### src/rtl/regfile_wb_arbiter_if.sv
// Writeback bus between the ALU/LSU requesters, the register-file write port
// and the decode-stage hazard query.
interface regfile_wb_arbiter_if #(
   parameter int ADDRESS_WIDTH = 5,
   parameter int DATA_WIDTH    = 32
);
   logic                     alu_valid;
   logic                     alu_ready;
   logic [ADDRESS_WIDTH-1:0] alu_id;
   logic [DATA_WIDTH-1:0]    alu_data;
   logic                     lsu_valid;
   logic                     lsu_ready;
   logic [ADDRESS_WIDTH-1:0] lsu_id;
   logic [DATA_WIDTH-1:0]    lsu_data;
   logic                     write_en;
   logic [ADDRESS_WIDTH-1:0] write_id;
   logic [DATA_WIDTH-1:0]    write_data;
   logic [ADDRESS_WIDTH-1:0] query1_id;
   logic [ADDRESS_WIDTH-1:0] query2_id;
   logic                     hazard1;
   logic                     hazard2;

   modport master (
      output alu_valid, alu_id, alu_data, lsu_valid, lsu_id, lsu_data, query1_id, query2_id,
      input  alu_ready, lsu_ready, write_en, write_id, write_data, hazard1, hazard2
   );

   modport slave (
      input  alu_valid, alu_id, alu_data, lsu_valid, lsu_id, lsu_data, query1_id, query2_id,
      output alu_ready, lsu_ready, write_en, write_id, write_data, hazard1, hazard2
   );
endinterface

### src/rtl/regfile_wb_arbiter.sv
// Two-requester register-file writeback arbiter: per-requester FIFOs, round-robin
// single write port, and combinational RAW hazard lookup over queued entries.
module regfile_wb_arbiter #(
   parameter int ADDRESS_WIDTH = 5,
   parameter int DATA_WIDTH    = 32,
   parameter int FIFO_DEPTH    = 2
) (
   input logic clk,
   input logic rst,
   regfile_wb_arbiter_if.slave bus
);
   localparam int PW = (FIFO_DEPTH > 1) ? $clog2(FIFO_DEPTH) : 1;
   localparam int CW = $clog2(FIFO_DEPTH + 1);

   typedef logic [ADDRESS_WIDTH-1:0] id_t;
   typedef logic [DATA_WIDTH-1:0]    data_t;
   typedef enum logic {GRANT_ALU = 1'b0, GRANT_LSU = 1'b1} grant_t;

   // Index 0 is the ALU queue, index 1 the LSU queue.
   id_t                   mem_id   [2][FIFO_DEPTH];
   data_t                 mem_data [2][FIFO_DEPTH];
   logic [FIFO_DEPTH-1:0] slot_vld [2];
   logic [PW-1:0]         rd_ptr   [2];
   logic [PW-1:0]         wr_ptr   [2];
   logic [CW-1:0]         count    [2];
   id_t                   in_id    [2];
   data_t                 in_data  [2];

   logic [1:0] req_valid, ready, push, pop, nonempty;
   grant_t     grant, last_grant;
   logic       sel;
   id_t        head_id;
   data_t      head_data;
   logic       write_en_q;
   id_t        write_id_q;
   data_t      write_data_q;
   logic       hit1, hit2;

   function automatic logic [PW-1:0] next_ptr(input logic [PW-1:0] p);
      return (p == PW'(FIFO_DEPTH - 1)) ? '0 : p + 1'b1;
   endfunction

   assign req_valid  = {bus.lsu_valid, bus.alu_valid};
   assign in_id[0]   = bus.alu_id;
   assign in_id[1]   = bus.lsu_id;
   assign in_data[0] = bus.alu_data;
   assign in_data[1] = bus.lsu_data;

   // NOTE: every always_comb output gets a default before any branch, so no latch is inferred.
   always_comb begin
      ready    = '0;
      nonempty = '0;
      for (int q = 0; q < 2; q++) begin
         ready[q]    = (count[q] < CW'(FIFO_DEPTH)) && !rst;
         nonempty[q] = (count[q] != '0);
      end
   end

   assign push          = req_valid & ready;
   assign bus.alu_ready = ready[0];
   assign bus.lsu_ready = ready[1];

   always_comb begin
      grant = GRANT_ALU;
      if (nonempty[0] && nonempty[1]) begin
         grant = (last_grant == GRANT_ALU) ? GRANT_LSU : GRANT_ALU;
      end else if (nonempty[1]) begin
         grant = GRANT_LSU;
      end
   end

   assign sel       = (grant == GRANT_LSU);
   assign pop[0]    = nonempty[0] && !sel;
   assign pop[1]    = nonempty[1] && sel;
   assign head_id   = mem_id[sel][rd_ptr[sel]];
   assign head_data = mem_data[sel][rd_ptr[sel]];

   // NOTE: queue storage carries no reset; slot_vld and count alone decide what is live.
   always_ff @(posedge clk) begin
      for (int q = 0; q < 2; q++) begin
         if (push[q]) begin
            mem_id[q][wr_ptr[q]]   <= in_id[q];
            mem_data[q][wr_ptr[q]] <= in_data[q];
         end
      end
   end

   // NOTE: state updates use non-blocking assignments so every flop samples pre-edge values.
   always_ff @(posedge clk) begin
      if (rst) begin
         for (int q = 0; q < 2; q++) begin
            rd_ptr[q]   <= '0;
            wr_ptr[q]   <= '0;
            count[q]    <= '0;
            slot_vld[q] <= '0;
         end
         last_grant   <= GRANT_LSU;
         write_en_q   <= 1'b0;
         write_id_q   <= '0;
         write_data_q <= '0;
      end else begin
         for (int q = 0; q < 2; q++) begin
            if (push[q]) begin
               wr_ptr[q]               <= next_ptr(wr_ptr[q]);
               slot_vld[q][wr_ptr[q]]  <= 1'b1;
            end
            if (pop[q]) begin
               rd_ptr[q]               <= next_ptr(rd_ptr[q]);
               slot_vld[q][rd_ptr[q]]  <= 1'b0;
            end
            if (push[q] && !pop[q]) begin
               count[q] <= count[q] + 1'b1;
            end else if (pop[q] && !push[q]) begin
               count[q] <= count[q] - 1'b1;
            end
         end
         if (|pop) begin
            last_grant <= grant;
            // Writes to register 0 are dropped but still consume the grant.
            write_en_q <= (head_id != '0);
            if (head_id != '0) begin
               write_id_q   <= head_id;
               write_data_q <= head_data;
            end
         end else begin
            write_en_q <= 1'b0;
         end
      end
   end

   assign bus.write_en   = write_en_q;
   assign bus.write_id   = write_id_q;
   assign bus.write_data = write_data_q;

   // The output register is excluded: the register file forwards same-cycle writes.
   always_comb begin
      hit1 = 1'b0;
      hit2 = 1'b0;
      for (int q = 0; q < 2; q++) begin
         for (int k = 0; k < FIFO_DEPTH; k++) begin
            if (slot_vld[q][k] && (mem_id[q][k] == bus.query1_id)) hit1 = 1'b1;
            if (slot_vld[q][k] && (mem_id[q][k] == bus.query2_id)) hit2 = 1'b1;
         end
      end
   end

   assign bus.hazard1 = hit1 && (bus.query1_id != '0) && !rst;
   assign bus.hazard2 = hit2 && (bus.query2_id != '0) && !rst;
endmodule

### src/flat_wrapper.sv
// flat-port wrapper written by rule: the top's interface ports become plain ports
module regfile_wb_arbiter_flat 
#(
   parameter int ADDRESS_WIDTH = 5,
   parameter int DATA_WIDTH    = 32,
   parameter int FIFO_DEPTH    = 2
)
  (clk, rst, bus_alu_valid, bus_alu_id, bus_alu_data, bus_lsu_valid, bus_lsu_id, bus_lsu_data, bus_query1_id, bus_query2_id, bus_alu_ready, bus_lsu_ready, bus_write_en, bus_write_id, bus_write_data, bus_hazard1, bus_hazard2);
  regfile_wb_arbiter_if #(.ADDRESS_WIDTH(ADDRESS_WIDTH), .DATA_WIDTH(DATA_WIDTH)) bus_i ();
  input logic clk;
  input logic rst;
  input wire logic [$bits(bus_i.alu_valid)-1:0] bus_alu_valid;
  input wire logic [$bits(bus_i.alu_id)-1:0] bus_alu_id;
  input wire logic [$bits(bus_i.alu_data)-1:0] bus_alu_data;
  input wire logic [$bits(bus_i.lsu_valid)-1:0] bus_lsu_valid;
  input wire logic [$bits(bus_i.lsu_id)-1:0] bus_lsu_id;
  input wire logic [$bits(bus_i.lsu_data)-1:0] bus_lsu_data;
  input wire logic [$bits(bus_i.query1_id)-1:0] bus_query1_id;
  input wire logic [$bits(bus_i.query2_id)-1:0] bus_query2_id;
  output wire logic [$bits(bus_i.alu_ready)-1:0] bus_alu_ready;
  output wire logic [$bits(bus_i.lsu_ready)-1:0] bus_lsu_ready;
  output wire logic [$bits(bus_i.write_en)-1:0] bus_write_en;
  output wire logic [$bits(bus_i.write_id)-1:0] bus_write_id;
  output wire logic [$bits(bus_i.write_data)-1:0] bus_write_data;
  output wire logic [$bits(bus_i.hazard1)-1:0] bus_hazard1;
  output wire logic [$bits(bus_i.hazard2)-1:0] bus_hazard2;
  assign bus_i.alu_valid = bus_alu_valid;
  assign bus_i.alu_id = bus_alu_id;
  assign bus_i.alu_data = bus_alu_data;
  assign bus_i.lsu_valid = bus_lsu_valid;
  assign bus_i.lsu_id = bus_lsu_id;
  assign bus_i.lsu_data = bus_lsu_data;
  assign bus_i.query1_id = bus_query1_id;
  assign bus_i.query2_id = bus_query2_id;
  assign bus_alu_ready = bus_i.alu_ready;
  assign bus_lsu_ready = bus_i.lsu_ready;
  assign bus_write_en = bus_i.write_en;
  assign bus_write_id = bus_i.write_id;
  assign bus_write_data = bus_i.write_data;
  assign bus_hazard1 = bus_i.hazard1;
  assign bus_hazard2 = bus_i.hazard2;
  regfile_wb_arbiter #(.ADDRESS_WIDTH(ADDRESS_WIDTH), .DATA_WIDTH(DATA_WIDTH), .FIFO_DEPTH(FIFO_DEPTH)) u_core (.clk(clk), .rst(rst), .bus(bus_i));
endmodule
### config.mk
export PLATFORM = asap7
export DESIGN_NAME = regfile_wb_arbiter_flat
export DESIGN_NICKNAME = d
export VERILOG_FILES = /design/src/rtl/regfile_wb_arbiter_if.sv /design/src/rtl/regfile_wb_arbiter.sv /design/src/flat_wrapper.sv
export SDC_FILE = /design/constraint.sdc
export NUM_CORES = 1
export LEC_CHECK = 0
export CAP_MARGIN = 15
export CORE_MARGIN = 1
export CORE_UTILIZATION = 45
export CORNER = TC
export DETAILED_ROUTE_END_ITERATION = 10
export DONT_BUFFER_PORTS = 1
export SLEW_MARGIN = 20
export SYNTH_ARGS = -nofsm -noshare
export SYNTH_HDL_FRONTEND = slang
export SYNTH_SLANG_ARGS = --single-unit
### constraint.sdc
# times in ps, capacitances in fF
create_clock -name clk -period 405 [get_ports clk]
set_input_delay 0 -clock clk [delete_from_list [all_inputs] [get_ports clk]]
set_output_delay 0 -clock clk [all_outputs]
set_load 5 [all_outputs]
==> flow_summary.toml, run 1 <==
[run_status]
outcome = "finished with violations"
violations = "setup timing"

[timing]
setup_ws_ps = -2.65
min_period_over_period = 1.01
setup_viol = 1
fin_crit_ps = 408
maxSlewViolCount = 0
finalHoldViolations = 0
fmax_mhz = 2450
relSlewSlack = 0.284
tns_ps = -2.65
holdWs_ps = 4.52
finClkSkew_ps = 7.57
tightest_slew_ps = 229

[floorplan]
dieArea_um2 = 384
die_x_um = 19.6
fp.dieH_um = 19.6
num_io_pins = 130
rows = 64
initial_core_util = 0.459
core_um2 = 303

[setup_path]
critical_path_class = "in -> reg"
critPathArrivalTime_ps = 488
timing.rr.start = "u_core.count[0][0]"
cp_common_cell = "BUFx2"
path_buf_inv = 11
cpMaxStageDelayCell = "AND2x2"
crit_chain = "BUFx2 > BUFx2 > BUFx2 > BUFx2 > BUFx16f > BUFx12f > INVx1 > AND2x2 > NAND2x1 > NOR2x1 > BUFx6f > NOR2x1 > AO21x1 > BUFx2 > BUFx2 > BUFx2"
start_kind = "primary input"
reg2reg_depth = 8
critPathCaptureType = "flop"
max_stage_delay_ps = 53
cp.depth = 16
cp_max_fo = 74
cp-startpoint = "rst"
crit_family = "buffers and inverters"
crit_required_ps = 485

[detailed_routing]
via_count = 10700
m2Wirelength_mm = 1.19
drt_pass1_iterations = 4
antenna_left = 0
wire_per_inst_um = 1.85
wl_mm = 3.13
wl_m4_um = 196
drc = 0
drtIter0Drc = 208
m3_wirelength_mm = 1.66
vias_per_cell = 6.34

[layout]
final-instance-count-excl-fill = 1692
layout_commonest_cell = "BUFx2"
final_util = 0.608
drive_gt1_frac = 0.508
area_growth_pct = 32.3
diodes = 0
final_cell_mix = "BUFx2 (509), AO21x1 (200), DFFHQNx1 (198)"
fillers = 1631
final_nets = 1639
design_area_um2 = 184

[yosys]
syn_avg_cell_area_um2 = 0.129
postSynth.asyncResetShare = 0
ys_seq_area_frac = 0.417
synth_top_area_frac = 0.417
ys_types = 31
synth_nets = 1170
ys_top_cells_by_area = "DFFHQNx1 (42%), AO21x1 (13%), NOR2x1 (9.9%)"
yosys.area.top_type = "DFFHQNx1"
synthCells = 1082
yosys_register_bits = 199
ys_warn_count = 1
netlist_area_um2 = 139
ys.flop_type = "DFFHQNx1"

[hold_path]
hold_class = "in -> reg"
hp-start = "bus_lsu_data[2]"
whs_path_depth = 6

[grt]
grt_usage = 0.0943
first_global_vias = 9159
grt_overflow = 0
grt_first_pass_wirelength_mm = 4.62
grt_max_degree = 75

[power_and_ir_drop]
vdd_drop_max_mv = 4.35
p_total_mw = 2.74
leakage_nw = 154
power_density_nw_per_um2 = 14900

[place]
io_buffers = 0
dp.cells = 1149
dp_hpwl_mm = 1.95
dp_slack_ps = 40.2
postPlaceCellArea_um2 = 139
place_congestion = 0.545

[cts]
cts_buffers = 17
postCtsSetupRepairBufs = 0
cts.path.max_buffers = 2
htreeDepth = 4
cts_tree = "done"
clk_pin_slew_ps = 20
clockRootBuffer = "BUFx4"
clock-sinks = 199
insertion_delay_ps = 89

[run]
maxCapViolations = 0
==> synth_stat cells (8+ instances only) <==
| cell type | count |
|---|---|
| NOR2x1 | 158 |
| BUFx2 | 70 |
| NAND2x1 | 37 |
| INVx1 | 89 |
| OR4x1 | 9 |
| AND2x2 | 49 |
| OA21x2 | 105 |
| OR3x1 | 8 |
| AOI211x1 | 32 |
| XNOR2x2 | 35 |
| DFFHQNx1 | 199 |
| AO21x1 | 201 |
| OR2x2 | 39 |
==> flip-flops by register name, indices dropped and copies added, names as in the netlist <==
signal / cells
u_core.mem_data: 128
u_core.bus.write_data: 32
u_core.mem_id: 20
u_core.bus.write_id: 5
u_core.count: 4
u_core.slot_vld: 4
u_core.rd_ptr: 2
u_core.wr_ptr: 2
u_core.bus.write_en: 1
u_core.last_grant: 1
==> metal layers <==
layer / up-vias / share of wire / global-route usage
M1: 4496 / - / -
M2: 5717 / 0.38 / 0.203
M3: 426 / 0.53 / 0.199
M4: 84 / 0.063 / 0.0313
M5: 0 / 0.026 / 0.0249
M6: 0 / 0 / 0
M7: - / 0 / 0
==> worst reg2reg max path, stage delays in order (launching register included) <==
cell and delay (ps):
DFFHQNx1 80, AOI21x1 30, AO21x2 44, AND2x2 30
AOI21x1 19, AND5x2 48, BUFx3 48, OA21x2 53
AOI211x1 11
==> cell families after synthesis <==
group	synth area share
compound gates	0.267
simple gates	0.204
flops	0.417
buf+inv	0.0709
xor+xnor	0.0415
==> where the power goes <==
group / internal (mW) / switching [mW] / total [mW]
Sequential: 0.881 / 0.139 / 1.02
Combinational: 0.639 / 0.578 / 1.22
Clock: 0.249 / 0.255 / 0.504
==> repair_timing <==
action	4_1_cts	5_1_grt
gates resized for setup	0	0
hold buffers	238	271
endpoints found under the hold margin	199	176
==> final timing paths <==
kind	endpoint	slack, ps
hold / removal	u_core.mem_data[1][34]	5
setup reg to reg	u_core.bus.write_data[7]	33
setup / recovery	u_core.mem_data[0][19]	-3
hold reg to reg	u_core.mem_data[0][32]	65
==> final cells by class <==
type                            count  area, um^2  area share
Clock buffer                       19        4.24      0.0230
Clock inverter                     13        3.66      0.0199
Inverter                           89        3.89      0.0211
Multi-Input combinational cell    717        71.4       0.387
Sequential cell                   199        58.0       0.315
Tap cell                          128        3.73      0.0203
Timing Repair Buffer              527        39.3       0.213
No activity file was read; power rests on OpenSTA's default activity.
==> inputs of run 2 (changes only) <==
CORE_UTILIZATION = 50   (was 45)
PLACE_DENSITY = 0.68   (was not set)
SETUP_SLACK_MARGIN = 50.0   (was not set)
==> flow_summary.toml, run 2 (synthesized netlist as in run 1, its figures left out) <==
[run_status]
outcome = "finished with violations"
violations = "hold timing"

[grt]
grt_first_pass_wirelength_mm = 4.46
first_global_vias = 9054
grt_overflow = 0
grt_max_degree = 77
grt_usage = 0.100

[run]
maxCapViolations = 0

[hold_path]
hold_class = "in -> reg"
whs_path_depth = 5

[layout]
largest_register_ff_count = 128
area_growth_pct = 32.0
final_nets = 1661
drive_gt1_frac = 0.519
final_cell_mix = "BUFx2 (522), AO21x1 (200), DFFHQNx1 (194)"
multi_input_area_um2 = 71.5
fillers = 1313
regArea_um2 = 58.1
diodes = 0
layout_commonest_cell = "BUFx2"

[timing]
relSlewSlack = 0.207
finalHoldViolations = 3
holdWs_ps = -11.4
fmax_mhz = 2790
maxSlewViolCount = 0
finClkSkew_ps = 7.74
setup_ws_ps = 47.1
tns_ps = 0
fin_crit_ps = 358
tightest_slew_ps = 254
min_period_over_period = 0.884
setup_viol = 0
rsz0062_at_grt = "no"

[cts]
cts_buffers = 17
clk_pin_slew_ps = 19
cts.path.max_buffers = 2
clockRootBuffer = "BUFx4"
cts_tree = "done"
htreeDepth = 4
insertion_delay_ps = 88
clock-sinks = 199

[detailed_routing]
drc = 0
wire_per_inst_um = 1.89
wl_mm = 3.22
via_count = 11000
drtIter0Drc = 297
drt_pass1_iterations = 4
antenna_left = 0
vias_per_cell = 6.42

[power_and_ir_drop]
power_density_nw_per_um2 = 15000
vdd_drop_max_mv = 6.99
leakage_nw = 156

[floorplan]
die_x_um = 18.7
fp.dieH_um = 18.7
core_um2 = 274
dieArea_um2 = 349
rows = 61
initial_core_util = 0.508
num_io_pins = 130

[setup_path]
reg2reg_depth = 6
critical_path_class = "reg -> reg"
start_kind = "flop"
cpMaxStageDelayCell = "BUFx3"
cp_max_fo = 67
crit_required_ps = 480
max_stage_delay_ps = 85
critPathArrivalTime_ps = 433
crit_chain = "BUFx3 > NOR2x1 > AO21x1 > NAND2x1 > OA21x2 > AOI211x1"
critPathCaptureType = "flop"

[place]
dp_slack_ps = 44.5
io_buffers = 0
dp_hpwl_mm = 1.85
place_congestion = 0.560
run 2: cell count changes in the layout (fill, tap and decap cells not counted), moves of 2 or more:
cell,delta
INVx5,+2
INVx8,+3
BUFx2,+13
BUFx3,+8
AND3x1,-2
DFFHQNx2,+4
BUFx4f,+2
CKINVDCx6p67,-3
CKINVDCx10,-3
DFFHQNx1,-4
CKINVDCx5p33,-2
run 2: what timing repair did:
item | 4_1_cts | 5_1_grt
pin swaps | 0 | 5
hold buffers | 237 | 285
hold endpoints to repair | 199 | 199
endpoints found under the setup margin | 35 | 36
setup buffers | 7 | 6
gates resized for setup | 3 | 9
run 2: worst paths after layout:
check	from	to	slack [ps]
max	u_core.rd_ptr[0]	u_core.bus.write_data[16]	47
min	bus_alu_data[25]	u_core.mem_data[0][25]	-11
max reg2reg	u_core.rd_ptr[0]	u_core.bus.write_data[16]	47
min reg2reg	u_core.mem_data[0][40]	u_core.mem_data[0][40]	65
run 2: cell type report:
| type | count | area share |
|---|---|---|
| Timing Repair Buffer | 549 | 0.223 |
| Tap cell | 122 | 0.0194 |
| Multi-Input combinational cell | 717 | 0.389 |
| Clock buffer | 20 | 0.0217 |
| Sequential cell | 199 | 0.316 |
| Clock inverter | 11 | 0.00912 |
| Inverter | 89 | 0.0212 |
run 2: through the flow:
stage                     power (mW)  cells  instance area [um^2]  hold WS, ps  utilization
after CTS                       2.65   1416                   162        -88.5        0.592
after detailed placement        2.09   1141                   138         4.87        0.505
final                           2.76   1707                   184        -11.4        0.671
after global placement          2.08   1141                   138         5.02        0.505
after floorplan                 2.01   1082                   139         8.20            -
after global routing            2.84   1707                   184        -13.9        0.671
run 2: worst max-delay path: cells and delay by family, from the launching register on:
family / cells / cell delay [ps]
flip-flops: 1 / 81
buffers and inverters: 1 / 85
AND/OR/NAND/NOR: 2 / 50
AO/OA/AOI/OAI: 3 / 81
run 2: power breakdown:
group	switching [mW]	internal, mW
logic	0.602	0.680
registers	0.139	0.883
clock network	0.235	0.223
run 2: per-layer routing:
layer,wire length [um],GRT usage,vias up
M2,1140,0.210,5810
M7,0,0,-
M3,1740,0.220,510
M6,1,0,0
M1,-,-,4539
M4,254,0.0339,92
M5,84,0.0211,2
==> inputs of run 3 (changes only) <==
PLACE_DENSITY = 0.71   (was 0.68)
SETUP_SLACK_MARGIN = 15.0   (was 50.0)
==> flow_summary.toml, run 3 (synthesized netlist as in run 1, its figures left out) <==
[run_status]
outcome = "completed"

[place]
postPlaceCellArea_um2 = 139
io_buffers = 0
place_congestion = 0.563
dp_hpwl_mm = 1.87
dp_slack_ps = 48.4

[layout]
design_area_um2 = 181
layout_commonest_cell = "BUFx2"
regArea_um2 = 58.0
final_cell_mix = "BUFx2 (481), AO21x1 (200), DFFHQNx1 (198)"
drive_gt1_frac = 0.499
largest_register_ff_count = 128
final_util = 0.662
multi_input_area_um2 = 71.4
diodes = 0
final_nets = 1611
area_growth_pct = 30.2
fillers = 1383

[setup_path]
r2r_slack_ps = 36
critPathArrivalTime_ps = 451
cp.depth = 14
path_buf_inv = 9
critical_path_class = "in -> reg"
cp-startpoint = "rst"
cp-endpoint = "u_core.mem_data[0][7]"
cp_max_fo = 42
crit_family = "buffers and inverters"
start_kind = "primary input"
crit_required_ps = 482
timing.rr.start = "u_core.count[0][1]"
regToRegEndpoint = "u_core.bus.write_data[19]"
max_stage_delay_ps = 59
crit_chain = "BUFx2 > BUFx2 > BUFx2 > BUFx2 > BUFx16f > BUFx16f > INVx1 > AND2x2 > NAND2x1 > NOR2x1 > BUFx10 > NOR2x1 > AO21x1 > BUFx2"
cp_common_cell = "BUFx2"
reg2reg_depth = 8
cpMaxStageDelayCell = "NOR2x1"
critPathCaptureType = "flop"

[detailed_routing]
m3_wirelength_mm = 1.71
drtIter0Drc = 202
wire_per_inst_um = 1.94
drc = 0
m2Wirelength_mm = 1.12
antenna_left = 0
wl_mm = 3.21
via_count = 10900
drt_pass1_iterations = 3
vias_per_cell = 6.60
wl_m4_um = 276

[timing]
finClkSkew_ps = 7.43
min_period_over_period = 0.924
finalHoldViolations = 0
fin_crit_ps = 374
maxSlewViolCount = 0
tns_ps = 0
setup_viol = 0
rsz0062_at_grt = "no"
setup_ws_ps = 30.7
relSlewSlack = 0.219
tightest_slew_ps = 250
fmax_mhz = 2670

[power_and_ir_drop]
vdd_drop_max_mv = 6.56
power_density_nw_per_um2 = 14800
leakage_nw = 152

[cts]
cts_tree = "done"
clk_pin_slew_ps = 21
cts_buffers = 17
postCtsSetupRepairBufs = 0
clockRootBuffer = "BUFx4"
hold_buffers = 237
cts.path.max_buffers = 2
htreeDepth = 4
insertion_delay_ps = 89
post_cts_resized = 0
clock-sinks = 199

[grt]
grt_max_degree = 68
first_global_vias = 9214
grt_first_pass_wirelength_mm = 4.46
grt_usage = 0.0992
grt_overflow = 0

[hold_path]
hold_class = "in -> reg"

[floorplan]
rows = 61
dieArea_um2 = 349
initial_core_util = 0.508
die_x_um = 18.7
num_io_pins = 130
fp.dieH_um = 18.7
core_um2 = 274

[run]
maxCapViolations = 0
## run 3: changes by cell type in the layout (fill, tap and decap cells not counted), moves of 3 or more
cell,previous run,this run
DFFHQNx2,5,1
DFFHQNx1,194,198
BUFx2,522,481
INVx5,4,1
BUFx3,20,11
## run 3: tightest hold or removal path: cells and delay by family
| family | cells | cell delay, ps |
|---|---|---|
| AO/OA/AOI/OAI | 1 | 19 |
| buffers and inverters | 5 | 84 |
## run 3: worst min path at each step
stage                      from                         to  cells after the start
6_report          bus_alu_id[3]        u_core.mem_id[0][3]                      6
5_1_grt           bus_alu_id[0]        u_core.mem_id[0][0]                      6
4_1_cts           bus_alu_valid        u_core.wr_ptr[0][0]                      2
3_5_place_dp                rst  u_core.bus.write_data[27]                      1
3_3_place_gp                rst  u_core.bus.write_data[27]                      1
2_1_floorplan  bus_lsu_data[10]     u_core.mem_data[1][10]                      1
## run 3: cell type report
| cell class | count | share of cell area |
|---|---|---|
| Clock buffer | 19 | 0.0214 |
| Clock inverter | 13 | 0.0161 |
| Inverter | 89 | 0.0215 |
| Multi-Input combinational cell | 717 | 0.394 |
| Sequential cell | 199 | 0.320 |
| Tap cell | 122 | 0.0196 |
| Timing Repair Buffer | 499 | 0.207 |
## run 3: routing by layer
metal | track usage | vias up | share of wire
M7 | 0 | - | 0
M6 | 0 | 0 | 0
M5 | 0.0223 | 0 | 0.031
M4 | 0.0270 | 104 | 0.086
M3 | 0.219 | 608 | 0.53
M2 | 0.211 | 5784 | 0.35
M1 | - | 4440 | -
## run 3: per-stage QoR
step | hold slack [ps] | total power [mW] | cells
floorplan | 8.20 | 2.01 | 1082
global placement | 5.14 | 2.07 | 1144
detailed placement | 4.65 | 2.08 | 1144
CTS | -68.9 | 2.60 | 1413
global route | -0.218 | 2.76 | 1658
finish | 1.70 | 2.68 | 1658
## run 3: report_power, final
part / leakage [nW] / switching, mW / internal (mW) / total, mW
sequential: 45.6 / 0.140 / 0.882 / 1.02
clock: 7.71 / 0.244 / 0.223 / 0.466
combinational: 99.2 / 0.579 / 0.609 / 1.19
